===== config.mk =====
export PLATFORM = ihp-sg13g2
export DESIGN_NAME = tdm_demux_4ch
export DESIGN_NICKNAME = d
export VERILOG_FILES = /design/src/rtl/tdm_demux_4ch.sv
export SDC_FILE = /design/constraint.sdc
export NUM_CORES = 1
export LEC_CHECK = 0
export ABC_AREA = 1
export BUFFER_PORTS_ARGS = -buffer_cell sg13g2_buf_2
export CORE_AREA = 22 22 85 88
export CTS_CLUSTER_SIZE = 7
export DETAILED_ROUTE_END_ITERATION = 10
export DIE_AREA = 0 0 107 110
export SYNTH_ARGS = -nofsm -noshare
export SYNTH_HDL_FRONTEND = slang
export SYNTH_SLANG_ARGS = --single-unit

===== constraint.sdc =====
create_clock -name clk -period 1.3 [get_ports clk]
set_clock_uncertainty 0.05 [all_clocks]
set_input_delay 0.13 -clock clk [delete_from_list [all_inputs] [get_ports clk]]
set_output_delay 0.13 -clock clk [all_outputs]
set_load 0.02 [all_outputs]

===== src/rtl/tdm_demux_4ch.sv =====
// -----------------------------------------------------------------------------
// tdm_demux_4ch
//
// Receive side of a four-slot TDM link. Incoming qualified words are collected
// into three shadow registers plus the slot-3 word itself, and a completed
// frame is copied to the four channel outputs on a single edge. The outputs
// therefore always hold one coherent frame and never show a partial frame.
// Frame alignment comes from the fsync marker on slot 0. A two-state FSM
// (HUNT / LOCKED) discards data until the first marker arrives. It reports
// framing violations on sync_err.
//
// Ports:
//   clk        rising-edge clock
//   rst_n      asynchronous active-low reset
//   din        slot word, W bits, meaningful only while din_vld=1
//   din_vld    qualifies din; low cycles are gaps and freeze all framing state
//   fsync      marks the qualified word as slot 0
//   out0..out3 channel words of the last complete frame
//   frame_vld  one-cycle pulse when out0..out3 were just updated
//   locked     high while the FSM is LOCKED
//   sync_err   one-cycle pulse after any framing violation
// -----------------------------------------------------------------------------
module tdm_demux_4ch #(
    parameter int W = 1
) (
    input  logic         clk,
    input  logic         rst_n,
    input  logic [W-1:0] din,
    input  logic         din_vld,
    input  logic         fsync,
    output logic [W-1:0] out0,
    output logic [W-1:0] out1,
    output logic [W-1:0] out2,
    output logic [W-1:0] out3,
    output logic         frame_vld,
    output logic         locked,
    output logic         sync_err
);

    typedef enum logic {
        HUNT   = 1'b0,
        LOCKED = 1'b1
    } state_t;

    state_t       state, state_nxt;
    logic [1:0]   slot, slot_nxt;
    logic [W-1:0] sh0, sh1, sh2;
    logic [W-1:0] sh0_nxt, sh1_nxt, sh2_nxt;
    logic         load_outs;
    logic         frame_vld_nxt;
    logic         sync_err_nxt;

    // Framing decisions for the current word. Everything holds unless a
    // qualified word arrives. An early fsync restarts the frame at slot 0
    // and stays LOCKED. A missing fsync at slot 0 drops back to HUNT,
    // because alignment can no longer be trusted.
    always_comb begin
        state_nxt     = state;
        slot_nxt      = slot;
        sh0_nxt       = sh0;
        sh1_nxt       = sh1;
        sh2_nxt       = sh2;
        load_outs     = 1'b0;
        frame_vld_nxt = 1'b0;
        sync_err_nxt  = 1'b0;

        if (din_vld) begin
            unique case (state)
                HUNT: begin
                    if (fsync) begin
                        sh0_nxt   = din;
                        slot_nxt  = 2'd1;
                        state_nxt = LOCKED;
                    end
                end
                LOCKED: begin
                    if (fsync) begin
                        sync_err_nxt = (slot != 2'd0);
                        sh0_nxt      = din;
                        slot_nxt     = 2'd1;
                    end else begin
                        unique case (slot)
                            2'd0: begin
                                sync_err_nxt = 1'b1;
                                slot_nxt     = 2'd0;
                                state_nxt    = HUNT;
                            end
                            2'd1: begin
                                sh1_nxt  = din;
                                slot_nxt = 2'd2;
                            end
                            2'd2: begin
                                sh2_nxt  = din;
                                slot_nxt = 2'd3;
                            end
                            2'd3: begin
                                load_outs     = 1'b1;
                                frame_vld_nxt = 1'b1;
                                slot_nxt      = 2'd0;
                            end
                            default: ;
                        endcase
                    end
                end
                default: state_nxt = HUNT;
            endcase
        end
    end

    // Framing state: FSM, slot counter and the shadow registers.
    always_ff @(posedge clk or negedge rst_n) begin
        if (!rst_n) begin
            state <= HUNT;
            slot  <= 2'd0;
            sh0   <= '0;
            sh1   <= '0;
            sh2   <= '0;
        end else begin
            state <= state_nxt;
            slot  <= slot_nxt;
            sh0   <= sh0_nxt;
            sh1   <= sh1_nxt;
            sh2   <= sh2_nxt;
        end
    end

    // Channel outputs and status pulses. The slot-3 word goes straight to
    // out3, so all four channels change on the same edge.
    always_ff @(posedge clk or negedge rst_n) begin
        if (!rst_n) begin
            out0      <= '0;
            out1      <= '0;
            out2      <= '0;
            out3      <= '0;
            frame_vld <= 1'b0;
            sync_err  <= 1'b0;
        end else begin
            if (load_outs) begin
                out0 <= sh0;
                out1 <= sh1;
                out2 <= sh2;
                out3 <= din;
            end
            frame_vld <= frame_vld_nxt;
            sync_err  <= sync_err_nxt;
        end
    end

    assign locked = (state == LOCKED);

endmodule


## Word level (Yosys, flattened, before mapping)

Index checks and enable logic that the tools add are counted.

- Bits in registers: 12
- Bits in latches: 0
- Memory bits (writable): 0
- Bits in read-only memories: 0
- Bits of input ports: 5
- Output and inout bits: 7
- Word-level logic and storage cells: 41
- Memories kept: 0

- Add/sub/neg operators: 0
- Multiply operators: 0
- Div/mod/pow operators: 0
- Magnitude comparators: 0
- Equality and inequality tests: 4
- Shift-type cells: 0
- Multiplexer cells: 17
- Bitwise operators: 2
- Reductions and logical operators: 7

Operators by type and width:

| operator | count |
|---|---|
| $mux 1 | 12 |
| $reduce_and 4->1 | 2 |
| $pmux 2 s3 | 1 |
| $eq 2x2->1 const B | 2 |
| $mux 2 | 2 |
| $pmux 2 s2 | 1 |
| $reduce_and 2->1 | 2 |
| $eq 2x1->1 const B | 1 |
| $logic_not 2->1 | 1 |
| $ne 2x2->1 const B | 1 |
| $not 1->1 | 2 |
| $pmux 1 s2 | 1 |
| $reduce_bool 2->1 | 1 |
| $reduce_or 2->1 | 1 |

## Depth between registers and ports, before layout

Gate-level depths: netlist (run 1).

- Depth in word-level cells: 5
- Depth in mapped cells: 5
- Mapped depth without buffers: 5

## Worst setup path before layout (run 1)

OpenSTA, ideal clock, no wires.

- Kind: register to register
- From: register state, in the netlist locked
- To: register out0
- Setup time: 0.120 ns
- Arrival time: 0.650 ns
- Required time: 1.130 ns
- Slack: 0.481 ns
- Stages on the path, launching flop included: 6
- Buffers on the path: 0
- Cells stage by stage: dfrbpq_1 > nand2_2 > nor2b_2 > nand2_2 > nand2_1 > nand2_1

- Word-level cells in the longest chain between the ends: 2

RTL lines:

| element | RTL line | source |
|---|---|---|
| from (decl) | 45 | `state_t state, state_nxt;` |
| from (signal assigned) | 119 | `state <= state_nxt;` |
| $mux 1 | 68 | `unique case (state)` |
| $mux 1 | 67 | `if (din_vld) begin` |
| to (signal assigned) | 131 | `out0 <= '0;` |
| to (signal assigned) | 139 | `out0 <= sh0;` |
| to (decl) | 31 | `output logic [W-1:0] out0,` |

Every way passes these cells.
A chain may end at the register's enable or synchronous reset.

## Final worst setup path (run 1)

- From: register state, in the netlist locked
- To: register sh2

- Word-level cells in the longest chain between the ends: 1

RTL lines:

| element | RTL line | source |
|---|---|---|
| $reduce_and 4->1 (no source line) | -- |  |
| to (signal assigned) | 123 | `sh2 <= sh2_nxt;` |
| to (decl) | 47 | `logic [W-1:0] sh0, sh1, sh2;` |

Every way passes these cells.

==> impl_metrics.py, run 1 <==
metrics = {
    "run_status": {
        "outcome": "complete, no violations",
    },
    "placement": {
        "gp_congestion": 0.493,
        "post-place-ws_ns": 0.431,
        "dpl.hpwl_um": 1270,
        "io_buffers": 11,
    },
    "synthesis": {
        "netlist_top_cells_count": "nand2_1, dfrbpq_1, nand3_1",
        "yosysSeqAreaShare": 0.616,
        "synth_ff_type": "dfrbpq_1",
        "yosys_warnings": 1,
        "ys_seq_elements": 12,
        "yosysUniqueCellTypes": 11,
        "netlist_area_sq_um": 954,
        "syn_inst": 57,
        "avgSynthCellArea_sq_um": 16.7,
        "post-synth-top-area-fraction": 0.616,
        "yosysTopAreaCell": "dfrbpq_1",
        "synth_area_leaders": "dfrbpq_1, nand2_1, nand3_1",
        "yosysMostFrequentCell": "nand2_1",
        "synth.net_count": 62,
    },
    "floorplanning": {
        "taps": 0,
        "io-pin-count": 12,
        "num_rows": 17,
        "start_util": 0.236,
        "fp.dieW_um": 107,
        "fp.coreArea_sq_um": 4040,
        "die_y_um": 110,
        "die_area_sq_um": 11800,
    },
    "worst_setup_path": {
        "path_cells": "nand2_2 -> nor2b_2 -> buf_1 -> nand2_1 -> nand2_1 -> nand2_1",
        "required_ns": 1.31,
        "worst_setup_path_end_kind": "register",
        "arrival_ns": 0.89,
        "slowest_stage": "dfrbpq_1",
        "worstPathMaxFanout": 7,
        "crit_top_cell": "nand2_1",
        "start_kind": "register",
        "slowest_delay_ns": 0.22,
        "critical_path_class": "register to register",
    },
    "cells_and_area": {
        "drive_gt1_frac": 0.233,
        "n_antenna_cell": 0,
        "multi_input_area_sq_um": 334,
        "syn_to_final_growth_pct": 14.8,
        "seqCellArea_sq_um": 588,
        "fill_cells": 290,
        "nets": 80,
    },
    "drt": {
        "routed_wl_um": 1480,
        "num_vias": 401,
        "ant_nets": 0,
        "drc": 0,
        "viasPerCell": 5.49,
        "post_drt_wl_per_cell_um": 20.3,
        "dr.pass1.iters": 4,
        "first_iter_violations": 14,
    },
    "job": {
        "drv_cap": 0,
    },
    "global_route": {
        "grt_max_degree": 8,
        "grt_pass1_wl_um": 2510,
        "overflow": 0,
        "antenna_found_initial": 0,
        "grt_use_total": 0.0199,
        "grt_pass1_vias": 438,
    },
    "sta": {
        "fin_crit_sh": 0.674,
        "maxSlewViolCount": 0,
        "relSlewSlack": 0.919,
        "fin_ws_ns": 0.423,
        "fmax_ghz": 1.14,
        "worst_slew_pin_slew_ns": 0.204,
        "hold_viol": 0,
        "fin_crit_ns": 0.877,
        "finalSetupViolations": 0,
        "drv_fanout": 0,
        "rsz0062_at_grt": "no",
        "final.setup.tns_ns": 0,
    },
    "clock_network": {
        "ctsResizeCount": 0,
        "clk_pin_slew_worst_paths_ns": 0.06,
        "numClockSinks": 12,
        "cts_buffers": 3,
        "clk_latency_ns": 0.17,
        "cts_tree": "built",
        "cts_setup_buffers": 0,
        "cts_buffer_depth": 2,
        "holdBufCountCts": 0,
        "clock_tree.root_cell": "buf_2",
        "h-tree-depth": 1,
    },
    "pwr": {
        "p_leak_nw": 186,
        "peakVddDrop_uv": 6130,
        "seq_power_share": 0.688,
        "p_sw_w": 0.000217,
        "p_int_w": 0.000754,
        "p_clk_frac": 0.120,
        "p_per_area_nw_per_um2": 886,
        "p_comb_frac": 0.193,
        "p_sw_frac": 0.224,
    },
    "worst_hold_path": {
        "hp-class": "input pin to register",
    },
}
[routing by layer]
layer	GRT usage	wire length, um	vias up
Metal5	0	0	-
Metal1	-	-	223
Metal3	0.0357	777	4
Metal2	0.0445	690	174
Metal4	0	14	0
[cells in the final DEF, fill, tap and decap left out, drive strengths merged]
| cell type | n |
|---|---|
| nand2 | 22 |
| nor2b | 1 |
| inv | 6 |
| buf | 16 |
| nand3 | 9 |
| o21ai | 1 |
| nor2 | 3 |
| dfrbpq | 12 |
| nand2b | 1 |
| mux2 | 1 |
| xnor2 | 1 |
[stage by stage]
step                      std cells  hold slack, ns  utilization  area [sq um]  total power (W)
after CTS                        73           0.114        0.271          1100         0.000983
after global placement           70           0.228        0.264          1070         0.000865
after global routing             73           0.115        0.271          1100          0.00102
after detailed placement         70           0.229        0.264          1070         0.000871
after floorplan                  57           0.177            -           954         0.000788
final                            73           0.112        0.271          1100         0.000971
[final cells by class]
class                           instances  share of cell area
Sequential cell                        12               0.536
Multi-Input combinational cell         39               0.305
Timing Repair Buffer                   13               0.104
Inverter                                6              0.0298
Clock buffer                            3              0.0248
[final timing paths]
kind | from | to | slack (ns) | cells past startpoint
setup / recovery | locked$_DFFE_PN0P_ | sh2$_DFFE_PN0P_ | 0.42 | 6
hold / removal | din | sh2$_DFFE_PN0P_ | 0.11 | 3
setup reg to reg | locked$_DFFE_PN0P_ | sh2$_DFFE_PN0P_ | 0.42 | 6
hold reg to reg | out0$_DFFE_PN0P_ | out0$_DFFE_PN0P_ | 0.25 | 2
max in group asynchronous | rst_n | out0$_DFFE_PN0P_ | 0.79 | 2
min in group asynchronous | rst_n | out1$_DFFE_PN0P_ | 0.13 | 1
[flip-flops by register name, indices dropped and copies added, names as in the netlist]
| register | count |
|---|---|
| sh2 | 1 |
| out3 | 1 |
| locked | 1 |
| out0 | 1 |
| sh0 | 1 |
| out1 | 1 |
| out2 | 1 |
| sh1 | 1 |
| sync_err | 1 |
| slot | 2 |
| frame_vld | 1 |
[cells by family after synthesis]
logic type | count (synthesis) | share of synthesized area
buf+inv | 6 | 0.0342
simple gates | 36 | 0.306
mux | 1 | 0.0190
flops | 12 | 0.616
xor+xnor | 1 | 0.0152
compound gates | 1 | 0.00951
[worst max-delay path, delay by kind of cell, from the launching register on]
kind | cells | cell delay, ns
DFF | 1 | 0.22
and+or+nand+nor | 5 | 0.34
buffers and inverters | 1 | 0.16
[power by group through the flow]
stage / registers (W) / logic (W) / clock network, W
2_1_floorplan: 0.000704 / 0.0000838 / 0
3_3_place_gp: 0.000677 / 0.000188 / 0
3_5_place_dp: 0.000679 / 0.000192 / 0
4_1_cts: 0.000670 / 0.000192 / 0.000121
5_1_grt: 0.000676 / 0.000211 / 0.000130
6_report: 0.000668 / 0.000187 / 0.000116
Power figures use the tool's default switching activity.
==> run 2, diff against run 1 <==
==> constraint.sdc (replaced) <==
create_clock -name clk -period 0.8 [get_ports clk]
set_clock_uncertainty 0.05 [all_clocks]
set_input_delay 0.08 -clock clk [delete_from_list [all_inputs] [get_ports clk]]
set_output_delay 0.08 -clock clk [all_outputs]
set_load 0.02 [all_outputs]
==> run 2 against run 1 <==
  * Worst hold slack lost 0.053 ns
  * Final cell count up 8.2%
  * Total power up 71%
  * Core utilization up 2.1 points
  * Critical path depth unchanged
  * Combinational power grew 86%
  * Fmax grew 12%
  * Sequential cell count stayed put
  * Global-route usage grew 0.13 points
  * Setup slack got worse by 0.40 ns
  * First-iteration DRC count grew 14%
  * Register-to-register slack got worse by 0.40 ns
  * Largest power group unchanged
==> impl_metrics.py, run 2 (synthesis gave the netlist of run 1 again) <==
metrics = {
    "drt": {
        "first_iter_violations": 16,
        "wl_metal3_um": 840,
        "drc": 0,
        "dr.pass1.iters": 2,
        "post_drt_wl_per_cell_um": 21.1,
        "viasPerCell": 5.29,
        "top_layer_used": "Metal4",
        "metal4_length_um": 6,
        "num_vias": 418,
        "ant_nets": 0,
        "routed_wl_um": 1670,
        "wl_metal2_um": 819,
    },
    "floorplanning": {
        "start_util": 0.236,
        "fp.dieW_um": 107,
        "num_rows": 17,
        "taps": 0,
        "die_area_sq_um": 11800,
        "die_y_um": 110,
        "fp.coreArea_sq_um": 4040,
        "io-pin-count": 12,
    },
    "sta": {
        "fin_crit_sh": 0.975,
        "finalSetupViolations": 0,
        "fin_crit_ns": 0.780,
        "rsz0062_at_grt": "yes",
        "relSlewSlack": 0.944,
        "worst_slew_pin_slew_ns": 0.140,
        "drv_fanout": 0,
        "fmax_ghz": 1.28,
        "maxSlewViolCount": 0,
        "hold_viol": 0,
        "fin_hold_ws_ns": 0.0591,
    },
    "clock_network": {
        "clk_pin_slew_worst_paths_ns": 0.07,
        "cts_buffer_depth": 2,
        "clock_tree.root_cell": "buf_2",
        "cts_buffers": 3,
        "clk_latency_ns": 0.17,
        "holdBufCountCts": 0,
        "h-tree-depth": 1,
        "cts_tree": "built",
        "numClockSinks": 12,
    },
    "pwr": {
        "p_leak_nw": 182,
        "p_per_area_nw_per_um2": 1400,
        "peakVddDrop_uv": 16400,
    },
    "placement": {
        "io_buffers": 11,
        "gp_congestion": 0.486,
        "post_dp_cell_area_sq_um": 1100,
        "numPlacedInstances": 71,
        "dpl.hpwl_um": 1320,
    },
    "cells_and_area": {
        "nets": 85,
        "drive_gt1_frac": 0.354,
        "fill_cells": 287,
        "largest_reg_flops": 2,
        "final_design_area_no_fill_sq_um": 1180,
        "regMostFlops": "slot",
        "final_cell_mix": "nand2_1, buf_2, nand3_1, dfrbpq_1, nand2_2",
        "final_cells": 79,
        "syn_to_final_growth_pct": 23.8,
        "n_antenna_cell": 0,
    },
    "worst_hold_path": {
        "hp-class": "input pin to register",
        "min_path_cells": 3,
    },
    "worst_setup_path": {
        "worstPathMaxFanout": 6,
        "critical_path_class": "register to register",
        "start_kind": "register",
        "arrival_ns": 0.79,
        "required_ns": 0.81,
        "worst_setup_path_end_kind": "register",
        "rr_worst_depth": 6,
    },
    "global_route": {
        "grt_use_total": 0.0212,
        "antenna_found_initial": 0,
        "overflow": 0,
        "grt_pass1_wl_um": 2710,
        "grt_pass1_vias": 490,
        "grt_max_degree": 8,
    },
    "job": {
        "drv_cap": 0,
    },
    "run_status": {
        "outcome": "complete, no violations",
    },
}
run 2: changes by cell type in the layout (fill, tap and decap cells not counted), sizes merged:
cell | previous run | this run
buf | 16 | 22
run 2: routing by layer:
layer / global-route usage / vias to the layer above
Metal1: - / 231
Metal2: 0.0408 / 183
Metal3: 0.0433 / 4
Metal4: 0 / 0
Metal5: 0 / -
run 2: layout make-up:
| cell class | instances | area, sq um | area share |
|---|---|---|---|
| Clock buffer | 4 | 34.5 | 0.0292 |
| Multi-Input combinational cell | 39 | 348 | 0.295 |
| Timing Repair Buffer | 18 | 171 | 0.144 |
| Sequential cell | 12 | 593 | 0.502 |
| Inverter | 6 | 34.5 | 0.0292 |
run 2: timing repair:
action | in CTS | in global routing
pin swaps | 0 | 4
resized for setup | 0 | 8
endpoints found under the setup margin | 2 | 7
cloned | 0 | 0
setup buffers | 1 | 3
run 2: worst paths after layout:
kind | start | slack [ns] | end
min in group asynchronous | rst_n | 0.08 | out2$_DFFE_PN0P_
max in group asynchronous | rst_n | 0.43 | sync_err$_DFF_PN0_
hold / removal | din | 0.06 | sh1$_DFFE_PN0P_
setup / recovery | locked$_DFFE_PN0P_ | 0.02 | sh1$_DFFE_PN0P_
hold reg to reg | sh2$_DFFE_PN0P_ | 0.25 | sh2$_DFFE_PN0P_
setup reg to reg | locked$_DFFE_PN0P_ | 0.02 | sh1$_DFFE_PN0P_
run 2: report_power, final:
group	internal [W]	total, W	switching [W]
Combinational	0.000150	0.000348	0.000199
Sequential	0.00104	0.00110	0.0000636
Clock	0.0000890	0.000211	0.000122
Total	0.00127	0.00166	0.000384
run 2: per-stage QoR:
step	setup TNS, ns	setup WS (ns)	utilization	total power, W
3_5_place_dp	0	0.0108	0.271	0.00143
5_1_grt	-0.134	-0.0320	0.292	0.00174
6_report	0	0.0202	0.292	0.00166
3_3_place_gp	0	0.0432	0.271	0.00142
4_1_cts	0	0.000976	0.282	0.00164
2_1_floorplan	0	0.0263	-	0.00128
run 2: worst max-delay path, cell delays in order (launching register included):
cell	delay, ns
dfrbpq_2	0.21
nand2_2	0.05
nor2b_2	0.11
buf_8	0.11
nand2_1	0.05
nand2_1	0.04
nand2_1	0.04
==> run 3, diff against run 2 <==
--- a/config.mk
+++ b/config.mk
@@ -14,3 +14,4 @@
 export SYNTH_ARGS = -nofsm -noshare
 export SYNTH_HDL_FRONTEND = slang
 export SYNTH_SLANG_ARGS = --single-unit
+export TNS_END_PERCENT = 30
==> constraint.sdc (replaced) <==
create_clock -name clk -period 0.9 [get_ports clk]
set_clock_uncertainty 0.05 [all_clocks]
set_input_delay 0.09 -clock clk [delete_from_list [all_inputs] [get_ports clk]]
set_output_delay 0.09 -clock clk [all_outputs]
set_load 0.02 [all_outputs]
==> run 3 against run 2 <==
  * Setup slack better by 0.080 ns
  * Die area unchanged
  * Critical path type unchanged
  * Global-route usage about the same
  * Clock power is 21% lower
  * First-iteration DRC count up 63%
  * Clock-buffer cell count fell by 1
==> impl_metrics.py, run 3 (synthesis gave the netlist of run 1 again) <==
metrics = {
    "cells_and_area": {
        "fill_cells": 288,
        "layout_commonest_cell": "nand2_1",
        "final_cell_mix": "nand2_1, buf_2, dfrbpq_1",
        "drive_gt1_frac": 0.270,
        "final_design_area_no_fill_sq_um": 1110,
        "syn_to_final_growth_pct": 16.7,
        "regMostFlops": "slot",
        "largest_reg_flops": 2,
        "n_antenna_cell": 0,
        "nets": 81,
    },
    "sta": {
        "maxSlewViolCount": 0,
        "rsz0062_at_grt": "no",
        "fmax_ghz": 1.25,
        "fin_crit_ns": 0.799,
        "finalSetupViolations": 0,
        "worst_slew_pin_slew_ns": 0.140,
        "hold_viol": 0,
        "fin_hold_ws_ns": 0.0712,
        "drv_fanout": 0,
        "final.setup.tns_ns": 0,
        "relSlewSlack": 0.944,
        "fin_crit_sh": 0.888,
    },
    "clock_network": {
        "clk_latency_ns": 0.16,
        "clk_pin_slew_worst_paths_ns": 0.06,
        "cts_setup_buffers": 0,
        "cts_buffers": 3,
        "numClockSinks": 12,
        "cts_tree": "built",
        "clock_tree.root_cell": "buf_2",
        "holdBufCountCts": 0,
        "cts_buffer_depth": 2,
        "h-tree-depth": 1,
        "ctsResizeCount": 0,
    },
    "floorplanning": {
        "num_rows": 17,
        "start_util": 0.236,
        "fp.coreArea_sq_um": 4040,
        "die_area_sq_um": 11800,
        "taps": 0,
        "io-pin-count": 12,
        "die_y_um": 110,
        "fp.dieW_um": 107,
    },
    "global_route": {
        "grt_max_degree": 8,
        "grt_pass1_vias": 459,
        "grt_pass1_wl_um": 2740,
        "overflow": 0,
        "grt_use_total": 0.0216,
        "antenna_found_initial": 0,
    },
    "job": {
        "drv_cap": 0,
    },
    "worst_setup_path": {
        "start_kind": "register",
        "required_ns": 0.90,
        "worstPathMaxFanout": 7,
        "critical_path_class": "register to register",
        "arrival_ns": 0.80,
        "worst_setup_path_end_kind": "register",
        "reg2reg_slack_ns": 0.10,
    },
    "drt": {
        "num_vias": 409,
        "first_iter_violations": 26,
        "dr.pass1.iters": 4,
        "post_drt_wl_per_cell_um": 22.0,
        "ant_nets": 0,
        "routed_wl_um": 1630,
        "viasPerCell": 5.53,
        "drc": 0,
    },
    "pwr": {
        "peakVddDrop_uv": 6390,
        "p_per_area_nw_per_um2": 1270,
        "p_leak_nw": 185,
    },
    "worst_hold_path": {
        "hp-class": "input pin to register",
    },
    "placement": {
        "gp_congestion": 0.487,
        "post_dp_cell_area_sq_um": 1080,
        "dpl.hpwl_um": 1340,
        "io_buffers": 11,
    },
    "run_status": {
        "outcome": "complete, no violations",
    },
}
==> run 3: cell count changes in the layout (fill, tap and decap cells not counted), sizes merged <==
cell and delta:
buf -5
==> run 3: worst paths after layout <==
check | start | to | cells after the start
setup / recovery | locked$_DFFE_PN0P_ | out0$_DFFE_PN0P_ | 5
hold / removal | din | out3$_DFFE_PN0P_ | 3
setup reg to reg | locked$_DFFE_PN0P_ | out0$_DFFE_PN0P_ | 5
hold reg to reg | out3$_DFFE_PN0P_ | out3$_DFFE_PN0P_ | 2
max in group asynchronous | rst_n | slot[0]$_DFFE_PN0P_ | 2
min in group asynchronous | rst_n | sh0$_DFFE_PN0P_ | 1
==> run 3: area by class of cell <==
class	count	area [sq um]	share of cell area
Sequential cell	12	590	0.529
Multi-Input combinational cell	39	334	0.300
Inverter	6	32.7	0.0293
Clock buffer	3	27.2	0.0244
Timing Repair Buffer	14	131	0.117
==> run 3: stage by stage <==
stage	worst slack [ns]	utilization	instances	power, W
2_1_floorplan	0.0806	-	57	0.00114
3_3_place_gp	0.138	0.267	71	0.00126
3_5_place_dp	0.101	0.267	71	0.00126
4_1_cts	0.0806	0.274	74	0.00143
5_1_grt	0.00481	0.276	74	0.00149
6_report	0.101	0.276	74	0.00141
==> run 3: layer usage <==
metal   GRT usage  routed length, um  up-vias
Metal1          -                  -      222
Metal5          0                  0        -
Metal2     0.0507                776      183
Metal3     0.0369                843        4
Metal4          0                 10        0
==> run 3: report_power, final <==
group	internal (W)	switching [W]	total, W
combinational	0.000114	0.000165	0.000279
clock	0.0000666	0.0000990	0.000166
sequential	0.000917	0.0000520	0.000969
==> run 3: worst max-delay path, stage by stage (launching register included) <==
cell      delay, ns
dfrbpq_2       0.21
nand2_2        0.05
nor2b_2        0.10
buf_4          0.14
nand3_1        0.08
nand2_1        0.05
